$ cat config.mk
export PLATFORM = ihp-sg13g2
export DESIGN_NAME = mtl_avalon_cmd_master_flat
export DESIGN_NICKNAME = d
export VERILOG_FILES = /design/src/rtl/mtl_avalon_cmd_master_if.sv /design/src/rtl/mtl_avalon_cmd_master.sv /design/src/flat_wrapper.sv
export SDC_FILE = /design/constraint.sdc
export NUM_CORES = 1
export LEC_CHECK = 0
export BUFFER_PORTS_ARGS = -buffer_cell sg13g2_buf_2
export CORE_UTILIZATION = 55
export CTS_BUF_LIST = sg13g2_buf_4 sg13g2_buf_8
export DETAILED_ROUTE_END_ITERATION = 10
export PLACE_DENSITY = 0.89
export SLEW_MARGIN = 20
export SYNTH_ARGS = -nofsm -noshare
export SYNTH_HDL_FRONTEND = slang
export SYNTH_SLANG_ARGS = --single-unit
$ cat constraint.sdc
create_clock -name Avalon_CLK_50 -period 1.2 [get_ports Avalon_CLK_50]
set_input_delay 0.06 -clock Avalon_CLK_50 [delete_from_list [all_inputs] [get_ports Avalon_CLK_50]]
set_output_delay 0.06 -clock Avalon_CLK_50 [all_outputs]
set_load 0.01 [all_outputs]
$ cat src/rtl/mtl_avalon_cmd_master_if.sv
// Avalon-MM bus between the command master and the MTL register slave.
// The master modport drives address/strobes/writedata; the slave modport
// drives waitrequest and readdata.
interface mtl_avalon_cmd_master_if;
    logic [7:0]  Avalon_m_address;
    logic        Avalon_m_read;
    logic        Avalon_m_write;
    logic [31:0] Avalon_m_writedata;
    logic        Avalon_m_waitrequest;
    logic [31:0] Avalon_m_readdata;

    modport master (
        output Avalon_m_address,
        output Avalon_m_read,
        output Avalon_m_write,
        output Avalon_m_writedata,
        input  Avalon_m_waitrequest,
        input  Avalon_m_readdata
    );

    modport slave (
        input  Avalon_m_address,
        input  Avalon_m_read,
        input  Avalon_m_write,
        input  Avalon_m_writedata,
        output Avalon_m_waitrequest,
        output Avalon_m_readdata
    );
endinterface

$ cat src/rtl/mtl_avalon_cmd_master.sv
// Avalon-MM command master for the MTL controller register slave.
// Commands are queued in a FIFO and issued one at a time. The bus strobe is
// held until the slave accepts it (or the stall timer expires), reads wait a
// fixed latency for data, and every command yields exactly one response pulse.
module mtl_avalon_cmd_master #(
    parameter int DEPTH        = 8,    // power of two, >= 2
    parameter int READ_LATENCY = 1,    // 1..4
    parameter int TIMEOUT      = 255   // >= 1
) (
    input  logic        Avalon_CLK_50,
    input  logic        Avalon_reset,

    input  logic        cmd_valid,
    output logic        cmd_ready,
    input  logic        cmd_write,
    input  logic [7:0]  cmd_address,
    input  logic [31:0] cmd_writedata,

    output logic        rsp_valid,
    output logic        rsp_write,
    output logic        rsp_timeout,
    output logic [31:0] rsp_readdata,
    output logic        busy,

    mtl_avalon_cmd_master_if.master avm
);

    localparam int AW = $clog2(DEPTH);
    localparam int CW = AW + 1;
    localparam int WW = $clog2(TIMEOUT + 1);
    localparam int LW = $clog2(READ_LATENCY + 1);

    localparam logic [CW-1:0] DEPTH_C    = CW'(DEPTH);
    localparam logic [WW-1:0] WAIT_LAST  = WW'(TIMEOUT - 1);
    localparam logic [LW-1:0] LAT_INIT   = LW'(READ_LATENCY);
    localparam logic [LW-1:0] LAT_LAST   = LW'(1);

    typedef struct packed {
        logic        write;
        logic [7:0]  address;
        logic [31:0] writedata;
    } cmd_t;

    typedef enum logic [1:0] {
        S_IDLE,
        S_ISSUE,
        S_RDWAIT,
        S_RESP
    } state_e;

    // ------------------------------------------------------------------
    // Command FIFO
    // ------------------------------------------------------------------
    cmd_t          mem_q [DEPTH];
    logic [AW-1:0] wr_ptr_q, wr_ptr_d;
    logic [AW-1:0] rd_ptr_q, rd_ptr_d;
    logic [CW-1:0] count_q,  count_d;
    logic          cmd_ready_q, cmd_ready_d;
    logic          push, pop;
    cmd_t          cmd_in;

    // ------------------------------------------------------------------
    // Transfer FSM state
    // ------------------------------------------------------------------
    state_e        state_q, state_d;
    cmd_t          hold_q, hold_d;
    logic [WW-1:0] wait_q, wait_d;
    logic [LW-1:0] lat_q, lat_d;
    logic          rsp_write_q,    rsp_write_d;
    logic          rsp_timeout_q,  rsp_timeout_d;
    logic [31:0]   rsp_readdata_q, rsp_readdata_d;

    assign cmd_in = '{write: cmd_write, address: cmd_address, writedata: cmd_writedata};

    // The holding register is only loaded in IDLE, so popping here keeps at
    // most one transfer in flight while the next command waits in the FIFO.
    assign push = cmd_valid && cmd_ready_q;
    assign pop  = (state_q == S_IDLE) && (count_q != '0);

    // FIFO pointer and occupancy next-state; pointers wrap naturally mod DEPTH.
    always_comb begin
        wr_ptr_d = wr_ptr_q;
        rd_ptr_d = rd_ptr_q;
        count_d  = count_q;
        if (push) begin
            wr_ptr_d = wr_ptr_q + 1'b1;
        end
        if (pop) begin
            rd_ptr_d = rd_ptr_q + 1'b1;
        end
        unique case ({push, pop})
            2'b10:   count_d = count_q + 1'b1;
            2'b01:   count_d = count_q - 1'b1;
            default: count_d = count_q;
        endcase
        // cmd_ready is registered so it reflects the occupancy after this edge.
        cmd_ready_d = (count_d < DEPTH_C);
    end

    // FIFO storage write.
    // NOTE: storage is not reset; only the pointers and count define validity,
    // so clearing the array would add reset fan-out for no functional gain.
    always_ff @(posedge Avalon_CLK_50) begin
        if (push) begin
            mem_q[wr_ptr_q] <= cmd_in;
        end
    end

    // FSM next-state and response capture.
    // NOTE: every variable gets its default before the case statement so no
    // path leaves a value unassigned and no latch is inferred.
    always_comb begin
        state_d        = state_q;
        hold_d         = hold_q;
        wait_d         = wait_q;
        lat_d          = lat_q;
        rsp_write_d    = rsp_write_q;
        rsp_timeout_d  = rsp_timeout_q;
        rsp_readdata_d = rsp_readdata_q;

        unique case (state_q)
            S_IDLE: begin
                if (pop) begin
                    hold_d  = mem_q[rd_ptr_q];
                    wait_d  = '0;
                    state_d = S_ISSUE;
                end
            end

            S_ISSUE: begin
                if (!avm.Avalon_m_waitrequest) begin
                    if (hold_q.write) begin
                        rsp_write_d    = 1'b1;
                        rsp_timeout_d  = 1'b0;
                        rsp_readdata_d = '0;
                        state_d        = S_RESP;
                    end else begin
                        lat_d   = LAT_INIT;
                        state_d = S_RDWAIT;
                    end
                end else if (wait_q == WAIT_LAST) begin
                    // Stalled for TIMEOUT cycles: abandon the strobe.
                    rsp_write_d    = hold_q.write;
                    rsp_timeout_d  = 1'b1;
                    rsp_readdata_d = '0;
                    state_d        = S_RESP;
                end else begin
                    wait_d = wait_q + 1'b1;
                end
            end

            S_RDWAIT: begin
                // Data is valid READ_LATENCY cycles after the accepting edge.
                if (lat_q == LAT_LAST) begin
                    rsp_write_d    = 1'b0;
                    rsp_timeout_d  = 1'b0;
                    rsp_readdata_d = avm.Avalon_m_readdata;
                    state_d        = S_RESP;
                end else begin
                    lat_d = lat_q - 1'b1;
                end
            end

            S_RESP: begin
                state_d = S_IDLE;
            end

            default: begin
                state_d = S_IDLE;
            end
        endcase
    end

    // State, pointer and response registers with synchronous reset.
    // NOTE: sequential state uses non-blocking assignments so every register
    // samples the pre-edge values, independent of statement order.
    always_ff @(posedge Avalon_CLK_50) begin
        if (Avalon_reset) begin
            wr_ptr_q       <= '0;
            rd_ptr_q       <= '0;
            count_q        <= '0;
            cmd_ready_q    <= 1'b1;
            state_q        <= S_IDLE;
            hold_q         <= '0;
            wait_q         <= '0;
            lat_q          <= '0;
            rsp_write_q    <= 1'b0;
            rsp_timeout_q  <= 1'b0;
            rsp_readdata_q <= '0;
        end else begin
            wr_ptr_q       <= wr_ptr_d;
            rd_ptr_q       <= rd_ptr_d;
            count_q        <= count_d;
            cmd_ready_q    <= cmd_ready_d;
            state_q        <= state_d;
            hold_q         <= hold_d;
            wait_q         <= wait_d;
            lat_q          <= lat_d;
            rsp_write_q    <= rsp_write_d;
            rsp_timeout_q  <= rsp_timeout_d;
            rsp_readdata_q <= rsp_readdata_d;
        end
    end

    // Outputs decode directly from registers; the strobe is a function of
    // state and the held command only, so read and write are never both high.
    assign cmd_ready              = cmd_ready_q;
    assign avm.Avalon_m_address   = hold_q.address;
    assign avm.Avalon_m_writedata = hold_q.writedata;
    assign avm.Avalon_m_write     = (state_q == S_ISSUE) &&  hold_q.write;
    assign avm.Avalon_m_read      = (state_q == S_ISSUE) && !hold_q.write;

    assign rsp_valid    = (state_q == S_RESP);
    assign rsp_write    = rsp_write_q;
    assign rsp_timeout  = rsp_timeout_q;
    assign rsp_readdata = rsp_readdata_q;
    assign busy         = (count_q != '0) || (state_q != S_IDLE);

endmodule
$ cat src/flat_wrapper.sv
// flat-port wrapper written by rule: the top's interface ports become plain ports
module mtl_avalon_cmd_master_flat 
#(
    parameter int DEPTH        = 8,                         
    parameter int READ_LATENCY = 1,           
    parameter int TIMEOUT      = 255          
)
  (Avalon_CLK_50, Avalon_reset, cmd_valid, cmd_ready, cmd_write, cmd_address, cmd_writedata, rsp_valid, rsp_write, rsp_timeout, rsp_readdata, busy, avm_Avalon_m_address, avm_Avalon_m_read, avm_Avalon_m_write, avm_Avalon_m_writedata, avm_Avalon_m_waitrequest, avm_Avalon_m_readdata);
  mtl_avalon_cmd_master_if avm_i ();
  input  logic Avalon_CLK_50;
  input  logic Avalon_reset;
  input  logic cmd_valid;
  output logic cmd_ready;
  input  logic cmd_write;
  input  logic [7:0] cmd_address;
  input  logic [31:0] cmd_writedata;
  output logic rsp_valid;
  output logic rsp_write;
  output logic rsp_timeout;
  output logic [31:0] rsp_readdata;
  output logic busy;
  output wire logic [$bits(avm_i.Avalon_m_address)-1:0] avm_Avalon_m_address;
  output wire logic [$bits(avm_i.Avalon_m_read)-1:0] avm_Avalon_m_read;
  output wire logic [$bits(avm_i.Avalon_m_write)-1:0] avm_Avalon_m_write;
  output wire logic [$bits(avm_i.Avalon_m_writedata)-1:0] avm_Avalon_m_writedata;
  input wire logic [$bits(avm_i.Avalon_m_waitrequest)-1:0] avm_Avalon_m_waitrequest;
  input wire logic [$bits(avm_i.Avalon_m_readdata)-1:0] avm_Avalon_m_readdata;
  assign avm_Avalon_m_address = avm_i.Avalon_m_address;
  assign avm_Avalon_m_read = avm_i.Avalon_m_read;
  assign avm_Avalon_m_write = avm_i.Avalon_m_write;
  assign avm_Avalon_m_writedata = avm_i.Avalon_m_writedata;
  assign avm_i.Avalon_m_waitrequest = avm_Avalon_m_waitrequest;
  assign avm_i.Avalon_m_readdata = avm_Avalon_m_readdata;
  mtl_avalon_cmd_master #(.DEPTH(DEPTH), .READ_LATENCY(READ_LATENCY), .TIMEOUT(TIMEOUT)) u_core (.Avalon_CLK_50(Avalon_CLK_50), .Avalon_reset(Avalon_reset), .cmd_valid(cmd_valid), .cmd_ready(cmd_ready), .cmd_write(cmd_write), .cmd_address(cmd_address), .cmd_writedata(cmd_writedata), .rsp_valid(rsp_valid), .rsp_write(rsp_write), .rsp_timeout(rsp_timeout), .rsp_readdata(rsp_readdata), .busy(busy), .avm(avm_i));
endmodule
$ cat ihp-sg13g2_excerpts/config.mk
# From ihp-sg13g2/config.mk (excerpt)
# A value set with ?= is a default, which the design's own settings replace.
export DONT_USE_CELLS += \
sg13g2_lgcp_1 \
sg13g2_sighold \
sg13g2_slgcp_1 \
sg13g2_dfrbp_2
export IO_PLACER_V ?= Metal2
export IO_PLACER_H ?= Metal3
export MIN_ROUTING_LAYER    ?= Metal2
export MAX_ROUTING_LAYER    ?= Metal5
$ cat ihp-sg13g2_excerpts/tech.lef
# From ihp-sg13g2/lef/sg13g2_tech.lef (excerpt)
LAYER Metal2
  TYPE ROUTING ;
  DIRECTION VERTICAL ;
  PITCH 0.48 ;
  WIDTH 0.20 ;
END Metal2
LAYER Metal3
  TYPE ROUTING ;
  DIRECTION HORIZONTAL ;
  PITCH 0.42 ;
  WIDTH 0.20 ;
END Metal3
LAYER Metal4
  TYPE ROUTING ;
  DIRECTION VERTICAL ;
  PITCH 0.48 ;
  WIDTH 0.20 ;
END Metal4
LAYER Metal5
  TYPE ROUTING ;
  DIRECTION HORIZONTAL ;
  PITCH 0.42 ;
  WIDTH 0.20 ;
END Metal5
# From ihp-sg13g2/lef/sg13g2_stdcell.lef (excerpt)
SITE CoreSite
  CLASS CORE ;
  SIZE 0.48 BY 3.78 ;
END CoreSite
$ cat ihp-sg13g2_excerpts/setRC.tcl
# From ihp-sg13g2/setRC.tcl (excerpt)
# Resistance in kohm and capacitance in pF, per um of wire. Final timing uses extracted values instead.
set_layer_rc -layer Metal2 -resistance 2.53519E-03 -capacitance 1.69121E-04
set_layer_rc -layer Metal3 -resistance 1.54329E-03 -capacitance 1.82832E-04
set_layer_rc -layer Metal4 -resistance 6.31424E-04 -capacitance 1.66454E-04
set_layer_rc -layer Metal5 -resistance 6.84051E-04 -capacitance 8.57431E-05
set_wire_rc -signal -resistance 2.07259E-03 -capacitance 1.73072E-04
set_wire_rc -clock -resistance 2.48603E-03 -capacitance 1.44812E-04
$ cat ihp-sg13g2_excerpts/cells.lib
/* Excerpt of the cell library that the flow read, with its values unchanged. Cells: for some kinds
   of gate, the type with the most instances after synthesis. Some cells of the worst setup path
   after layout are included. Some of that path's arcs have their delay table, in full. Where
   several tables fit an arc's edges, the slowest sets its delay; tables that set no delay on this
   path are left out. Other cells, attributes and tables are omitted. */
/* ihp-sg13g2/lib/sg13g2_stdcell_typ_1p20V_25C.lib */
library (sg13g2_stdcell_typ_1p20V_25C) {
  delay_model : table_lookup;
  capacitive_load_unit (1,pf);
  leakage_power_unit : "1pW";
  time_unit : "1ns";
  voltage_unit : "1V";
  nom_temperature : 25;
  nom_voltage : 1.2;
  operating_conditions (sg13g2_stdcell_typ_1p20V_25C) {
    process : 1;
    temperature : 25;
    voltage : 1.2;
  }
  lu_table_template (TIMING_DELAY_7x7ds1) {
    variable_1 : input_net_transition;
    variable_2 : total_output_net_capacitance;
  }
  cell (sg13g2_buf_2) {
    area : 9.072;
    cell_leakage_power : 181.545;
    pin (X) {
      direction : "output";
      function : "A";
      max_capacitance : 0.6;
      timing () {
        related_pin : "A";
        timing_sense : positive_unate;
        timing_type : combinational;
        cell_rise (TIMING_DELAY_7x7ds1) {
          index_1 ("0.0186, 0.0966, 0.174, 0.3294, 0.6408, 1.263, 2.5074");
          index_2 ("0.001, 0.0468, 0.078, 0.1296, 0.216, 0.36, 0.6");
          values ( \
            "0.0560683, 0.126202, 0.169967, 0.241918, 0.362315, 0.562233, 0.895548", \
            "0.0935084, 0.164723, 0.20844, 0.280341, 0.400506, 0.601202, 0.934418", \
            "0.117733, 0.190429, 0.234213, 0.306203, 0.42641, 0.626761, 0.960431", \
            "0.152792, 0.229717, 0.272788, 0.344359, 0.46425, 0.664215, 0.997503", \
            "0.200937, 0.287749, 0.330368, 0.401223, 0.520785, 0.719891, 1.05289", \
            "0.26609, 0.368462, 0.411913, 0.48229, 0.601108, 0.800279, 1.13212", \
            "0.354724, 0.48041, 0.528316, 0.600564, 0.719995, 0.917843, 1.24889" \
          );
        }
      }
    }
    pin (A) {
      direction : "input";
      capacitance : 0.00261926;
    }
  }
  cell (sg13g2_dfrbpq_1) {
    area : 48.9888;
    cell_leakage_power : 510.516;
    pin (Q) {
      direction : "output";
      function : "IQ";
      max_capacitance : 0.3;
    }
    pin (CLK) {
      direction : "input";
      capacitance : 0.00276968;
    }
    pin (D) {
      direction : "input";
      capacitance : 0.00141962;
    }
    pin (RESET_B) {
      direction : "input";
      capacitance : 0.00508666;
    }
    ff (IQ,IQN) {
      clear : "RESET_B'";
      clocked_on : "CLK";
      next_state : "D";
    }
  }
  cell (sg13g2_mux2_1) {
    area : 18.144;
    cell_leakage_power : 246.339;
    pin (X) {
      direction : "output";
      function : "(!S*A0)+(S*A1)";
      max_capacitance : 0.3;
    }
    pin (A0) {
      direction : "input";
      capacitance : 0.00278055;
    }
    pin (A1) {
      direction : "input";
      capacitance : 0.00288461;
    }
    pin (S) {
      direction : "input";
      capacitance : 0.00505031;
    }
  }
  cell (sg13g2_mux4_1) {
    area : 38.1024;
    pin (X) {
      direction : "output";
      function : "(A0*(!S0*!S1))+(A1*(S0*!S1))+(A2*(!S0*S1))+(A3*(S0*S1))";
      max_capacitance : 0.3;
      timing () {
        related_pin : "S0";
        timing_sense : negative_unate;
        timing_type : combinational;
        when : "(A2 * !A3 * S1)";
        cell_fall (TIMING_DELAY_7x7ds1) {
          index_1 ("0.0186, 0.0966, 0.174, 0.3294, 0.6408, 1.263, 2.5074");
          index_2 ("0.001, 0.0234, 0.039, 0.0648, 0.108, 0.18, 0.3");
          values ( \
            "0.194835, 0.275779, 0.316005, 0.376246, 0.473544, 0.633285, 0.898353", \
            "0.234428, 0.315231, 0.355565, 0.416041, 0.513167, 0.672991, 0.938279", \
            "0.259685, 0.3404, 0.380296, 0.440952, 0.538142, 0.697789, 0.963171", \
            "0.296848, 0.377372, 0.417106, 0.477745, 0.574825, 0.734406, 0.999884", \
            "0.352369, 0.433161, 0.472763, 0.533236, 0.630368, 0.789764, 1.05485", \
            "0.432988, 0.514317, 0.554269, 0.61458, 0.711835, 0.871289, 1.13639", \
            "0.545097, 0.628162, 0.66899, 0.729649, 0.827378, 0.987331, 1.25271" \
          );
        }
      }
    }
    pin (A0) {
      direction : "input";
      capacitance : 0.0027824;
    }
    pin (A1) {
      direction : "input";
      capacitance : 0.00275974;
    }
    pin (A2) {
      direction : "input";
      capacitance : 0.00278105;
    }
    pin (A3) {
      direction : "input";
      capacitance : 0.00284281;
    }
    pin (S0) {
      direction : "input";
      capacitance : 0.00824878;
    }
    pin (S1) {
      direction : "input";
      capacitance : 0.00501805;
    }
  }
  cell (sg13g2_o21ai_1) {
    area : 9.072;
    cell_leakage_power : 126.64;
    pin (Y) {
      direction : "output";
      function : "!((A1+A2)*B1)";
      max_capacitance : 0.3;
      timing () {
        related_pin : "A2";
        timing_sense : negative_unate;
        timing_type : combinational;
        cell_rise (TIMING_DELAY_7x7ds1) {
          index_1 ("0.0186, 0.0966, 0.174, 0.3294, 0.6408, 1.263, 2.5074");
          index_2 ("0.001, 0.0234, 0.039, 0.0648, 0.108, 0.18, 0.3");
          values ( \
            "0.0584838, 0.216364, 0.323736, 0.501108, 0.797254, 1.29094, 2.11355", \
            "0.0878974, 0.251992, 0.359716, 0.537206, 0.834034, 1.32767, 2.1505", \
            "0.108542, 0.286795, 0.394957, 0.572486, 0.869307, 1.3633, 2.186", \
            "0.138326, 0.351492, 0.466028, 0.646014, 0.942668, 1.43697, 2.25916", \
            "0.182284, 0.454787, 0.590403, 0.787454, 1.09313, 1.58775, 2.4096", \
            "0.246029, 0.602823, 0.773941, 1.01491, 1.36082, 1.8818, 2.7062", \
            "0.341258, 0.812032, 1.03885, 1.34698, 1.78162, 2.39048, 3.28783" \
          );
        }
      }
    }
    pin (A1) {
      direction : "input";
      capacitance : 0.00337155;
    }
    pin (A2) {
      direction : "input";
      capacitance : 0.0033406;
    }
    pin (B1) {
      direction : "input";
      capacitance : 0.00320963;
    }
  }
}
[Use of the excerpt's cells after synthesis]
Instances and area
  dfrbpq_1: number 425, total area 20820.2 µm²
  mux2_1: number 334, total area 6060.1 µm²
  o21ai_1: number 122, total area 1106.8 µm²
  mux4_1: number 82, total area 3124.4 µm²
  buf_2: number 73, total area 662.3 µm²
  other types (31): number 434, total area 4721.5 µm²
  all cells: number 1470, total area 36495.3 µm²

[Cell delays on the worst setup path of the routed design]
With extracted wires. A load is pins plus wire; the timer also models wire resistance, so a delay can differ from the table's value at that load.
Launch
  path type: reg-to-reg
  clock arrival at the launching flip-flop: 0.3059 ns
Arc by arc
  dfrbpq_1: arc CLK to Q, transitions rise to rise, input wire delay 0.0000 ns, input slew 0.0320 ns, load 0.0183 pF, cell delay 0.2131 ns
  buf_8: arc A to X, transitions rise to rise, input wire delay 0.0001 ns, input slew 0.0818 ns, load 0.0895 pF, cell delay 0.1197 ns
  buf_2: arc A to X, transitions rise to rise, input wire delay 0.0041 ns, input slew 0.0584 ns, load 0.0615 pF, cell delay 0.1656 ns
  mux4_1: arc S0 to X, transitions rise to fall, input wire delay 0.0016 ns, input slew 0.1317 ns, load 0.0199 pF, cell delay 0.3138 ns
  o21ai_1: arc A2 to Y, transitions fall to rise, input wire delay 0.0005 ns, input slew 0.0940 ns, load 0.0145 pF, cell delay 0.1857 ns
  a21oi_1: arc A2 to Y, transitions rise to fall, input wire delay 0.0004 ns, input slew 0.1764 ns, load 0.0031 pF, cell delay 0.1030 ns
At the end point
  arrival: 1.4134 ns
  data required time: 1.3769 ns
  slack: -0.0366 ns

==> flow_metrics.env <==
export IMPL_grt_max_degree=9
export IMPL_first_global_vias=13700
export IMPL_drc=0
export IMPL_post_route_period_util_pct=103
export IMPL_cp_delay_by_family_top="multiplexers"
export IMPL_multi_input_gate_area_in_the_final_layout_um2=13100
export IMPL_path_cells="buf_8 -> buf_2 -> mux4_1 -> o21ai_1 -> a21oi_1"
export IMPL_gr_usage_all_layers_pct=10.1
export IMPL_drv_max_cap_violation_count=0
export IMPL_critical_path_reg2reg_endpoint="u_core.avm.Avalon_m_writedata[0]"
export IMPL_area_delta_synth_final_pct=19.5
export IMPL_crit_type="flip-flop to flip-flop"
export IMPL_register_area_um2=20800
export IMPL_cts_root_buf="buf_8"
export IMPL_tritoncts="built"
export IMPL_wire_length_of_the_first_global_routing_pass_um=103000
export IMPL_num_vias=13200
export IMPL_start_util_pct=56.0
export IMPL_worst_endpoint_arrival_ps=1410
export IMPL_wl_um=69100
export IMPL_max_vdd_ir_drop_uv=17300
export IMPL_worst_slew_pin_slew_ps=317
export IMPL_critPathLaunchType="flip-flop"
export IMPL_detail_route_wirelength_metal2_um=37300
export IMPL_drt_first_pass_iters=5
export IMPL_min_delay_start="cmd_address[5]"
export IMPL_h_tree_depth=3
export IMPL_nets=2242
export IMPL_fmax_ghz=0.809
export IMPL_timing_reg2reg_setup_slack_ps=-40
export IMPL_setup_worst_path_end_class="flip-flop"
export IMPL_worst_r2r_startpoint="u_core.rd_ptr_q[0]"
export IMPL_avgRoutedWirePerCell_um=31.9
export IMPL_critPathBufInv=2
export IMPL_critical_path_required_ps=1380
export IMPL_final_cell_mix="tiehi (425), dfrbpq_1 (421), mux2_1 (334)"
export IMPL_antenna_cells=0
export IMPL_netlist_instances=1470
export IMPL_crit_path_top_delay_cell="mux4_1"
export IMPL_timing_final_hold_violations=0
export IMPL_clock_sink_count=425
export IMPL_yosysWarnings=1
export IMPL_finalSetupTns_ps=-274
export IMPL_metal3_wirelength_um=28700
export IMPL_drt_iter0_markers=848
export IMPL_num_rows=67
export IMPL_path_depth=5
export IMPL_slew_headroom_pct=87.4
export IMPL_post_dp_hpwl_um=48800
export IMPL_number_of_max_fanout_violations_in_the_final_report=0
export IMPL_violations="setup timing"
export IMPL_finalWeightedCongestion=0.491
export IMPL_insertion_delay_ps=310
export IMPL_clock_tree_buffer_depth=3
export IMPL_dr_wl_metal4_um=3040
export IMPL_ys_seq_elements=425
export IMPL_share_of_the_yosys_chip_area_belonging_to_registers_pct=57.0
export IMPL_endpoint_of_the_worst_hold_timing_path="u_core.mem_q[2][37]"
export IMPL_number_of_clock_buffers_inserted_by_tritoncts=63
export IMPL_synth_distinct_cells=36
export IMPL_leakagePower_nw=1700
export IMPL_fillerInstances=2687
export IMPL_fraction_of_final_layout_cells_with_drive_strength_greater_than_1_pct=17.0
export IMPL_overflow=0
export IMPL_timing_clock_skew_ps=10.1
export IMPL_setup_violations_final=23
export IMPL_worstHoldPathType="input port to flip-flop"
export IMPL_timing_hold_ws_ps=24.0
export IMPL_post_route_min_period_ps=1240
export IMPL_synthesis_area_per_instance_um2=24.8
export IMPL_grt_antenna_before_repair=0
export IMPL_cellPowerDensity_nw_per_um2=923
export IMPL_r2r_worst_path_cells=5
export IMPL_die_width_um=293
export IMPL_worst_path_largest_cell_delay_ps=310
export IMPL_outcome="finished, violations left"
export IMPL_vias_per_cell=6.09
export IMPL_synth_cell_area_um2=36500
export IMPL_slew_viol_final=0
export IMPL_die_height_um=293
export IMPL_path_clk_slew_ps=30
export IMPL_port_buffers=155
export IMPL_dieArea_um2=85600
export IMPL_worst_hold_path_num_cells=2
export IMPL_io_pins=156
export IMPL_layout_commonest_cell="tiehi"
export IMPL_taps=0
export IMPL_layout_setup_ws_ps=-36.6
export IMPL_crit_fanout=8
export IMPL_core_area_um2=65200
export IMPL_antenna_violating_nets_post_route=0
export IMPL_rsz0062_at_grt="true"
-- final cells by class --
cell class,count,area share [%]
Timing Repair Buffer,419,11.5
Inverter,8,0.104
Clock inverter,2,0.0541
Sequential cell,425,47.8
Tie cell,425,7.07
Clock buffer,65,3.52
Multi-Input combinational cell,823,30.0
-- worst max-delay path by stage --
stage,startpoint,end,slack (ps)
2_1_floorplan,u_core.wr_ptr_q[0],u_core.mem_q[7][0],60
3_3_place_gp,u_core.cmd_ready,u_core.mem_q[4][1],-60
3_5_place_dp,u_core.cmd_ready,u_core.mem_q[4][0],-150
4_1_cts,u_core.wr_ptr_q[0],u_core.mem_q[7][38],-6
5_1_grt,u_core.state_q[0],u_core.avm.Avalon_m_writedata[14],-80
6_report,u_core.rd_ptr_q[0],u_core.avm.Avalon_m_writedata[0],-40
-- kinds of logic after synthesis --
logic type / share of synthesized area (%)
flops: 57.0
mux: 25.2
buf+inv: 7.30
compound gates: 5.46
simple gates: 4.69
xor+xnor: 0.318
other cells: 0.0199
-- synth_stat cells (all sizes together) --
library cell,n,area share [%]
and3,2,0.070
nand3,8,0.20
buf,213,7.2
a22oi,36,1.1
nor2b,45,1.1
nand4,4,0.12
xnor2,6,0.24
nor4,7,0.24
nor2,15,0.31
or2,5,0.13
and2,7,0.17
a221oi,3,0.12
nand3b,6,0.21
nand2b,45,1.1
mux4,82,8.6
tiehi,1,0.020
or4,3,0.12
a21oi,49,1.2
dfrbpq,425,57
xor2,2,0.080
inv,8,0.12
nand2,37,0.74
and4,1,0.040
or3,1,0.035
o21ai,122,3.0
nor3,3,0.075
mux2,334,17
-- what timing repair did --
item,4_1_cts,5_1_grt
endpoints found under the setup margin,199,258
hold endpoints to repair,122,9
pin swaps,3,9
hold buffers,57,6
setup buffers,7,13
resized for setup,13,41
-- flip-flops by register name, summed over array words and instances (netlist names) --
name                           flops
u_core.avm.Avalon_m_writedata     32
u_core.mem_q                     328
u_core.state_q                     2
u_core.avm.Avalon_m_address        8
u_core.hold_q                      1
u_core.lat_q                       1
u_core.wr_ptr_q                    3
u_core.rsp_timeout                 1
u_core.rd_ptr_q                    3
u_core.cmd_ready                   1
u_core.count_q                     4
u_core.rsp_write                   1
u_core.wait_q                      8
u_core.rsp_readdata               32
-- per-stage QoR --
stage | area (um2) | total power [mW] | setup slack [ps] | utilization [%] | std cells
after floorplan | 39600 | 30.2 | 56.2 | - | 1894
final | 43600 | 40.3 | -36.6 | 66.9 | 2167
after detailed placement | 40600 | 32.5 | -148 | 62.3 | 2017
after global routing | 43600 | 41.6 | -83.3 | 66.9 | 2167
after global placement | 40600 | 32.1 | -57.2 | 62.3 | 2017
after CTS | 43200 | 40.0 | -5.56 | 66.3 | 2148
-- power by group --
part,internal (mW),total [mW],switching (mW)
Clock,4.00,7.45,3.44
Combinational,5.05,8.55,3.50
Sequential,23.1,24.3,1.17
-- layer usage --
layer / vias to the layer above / share of wire (%) / global-route usage (%)
Metal1: 6608 / - / -
Metal4: 11 / 4.4 / 0.524
Metal3: 402 / 41 / 15.1
Metal2: 6177 / 54 / 25.8
Metal5: - / 0.074 / 0
-- worst reg2reg max path: stages (launching register included) --
cell and delay, ps:
dfrbpq_1 210, buf_8 120, buf_2 170, mux4_1 320, o21ai_1 190, a21oi_1 100
Power figures use the tool's default switching activity.
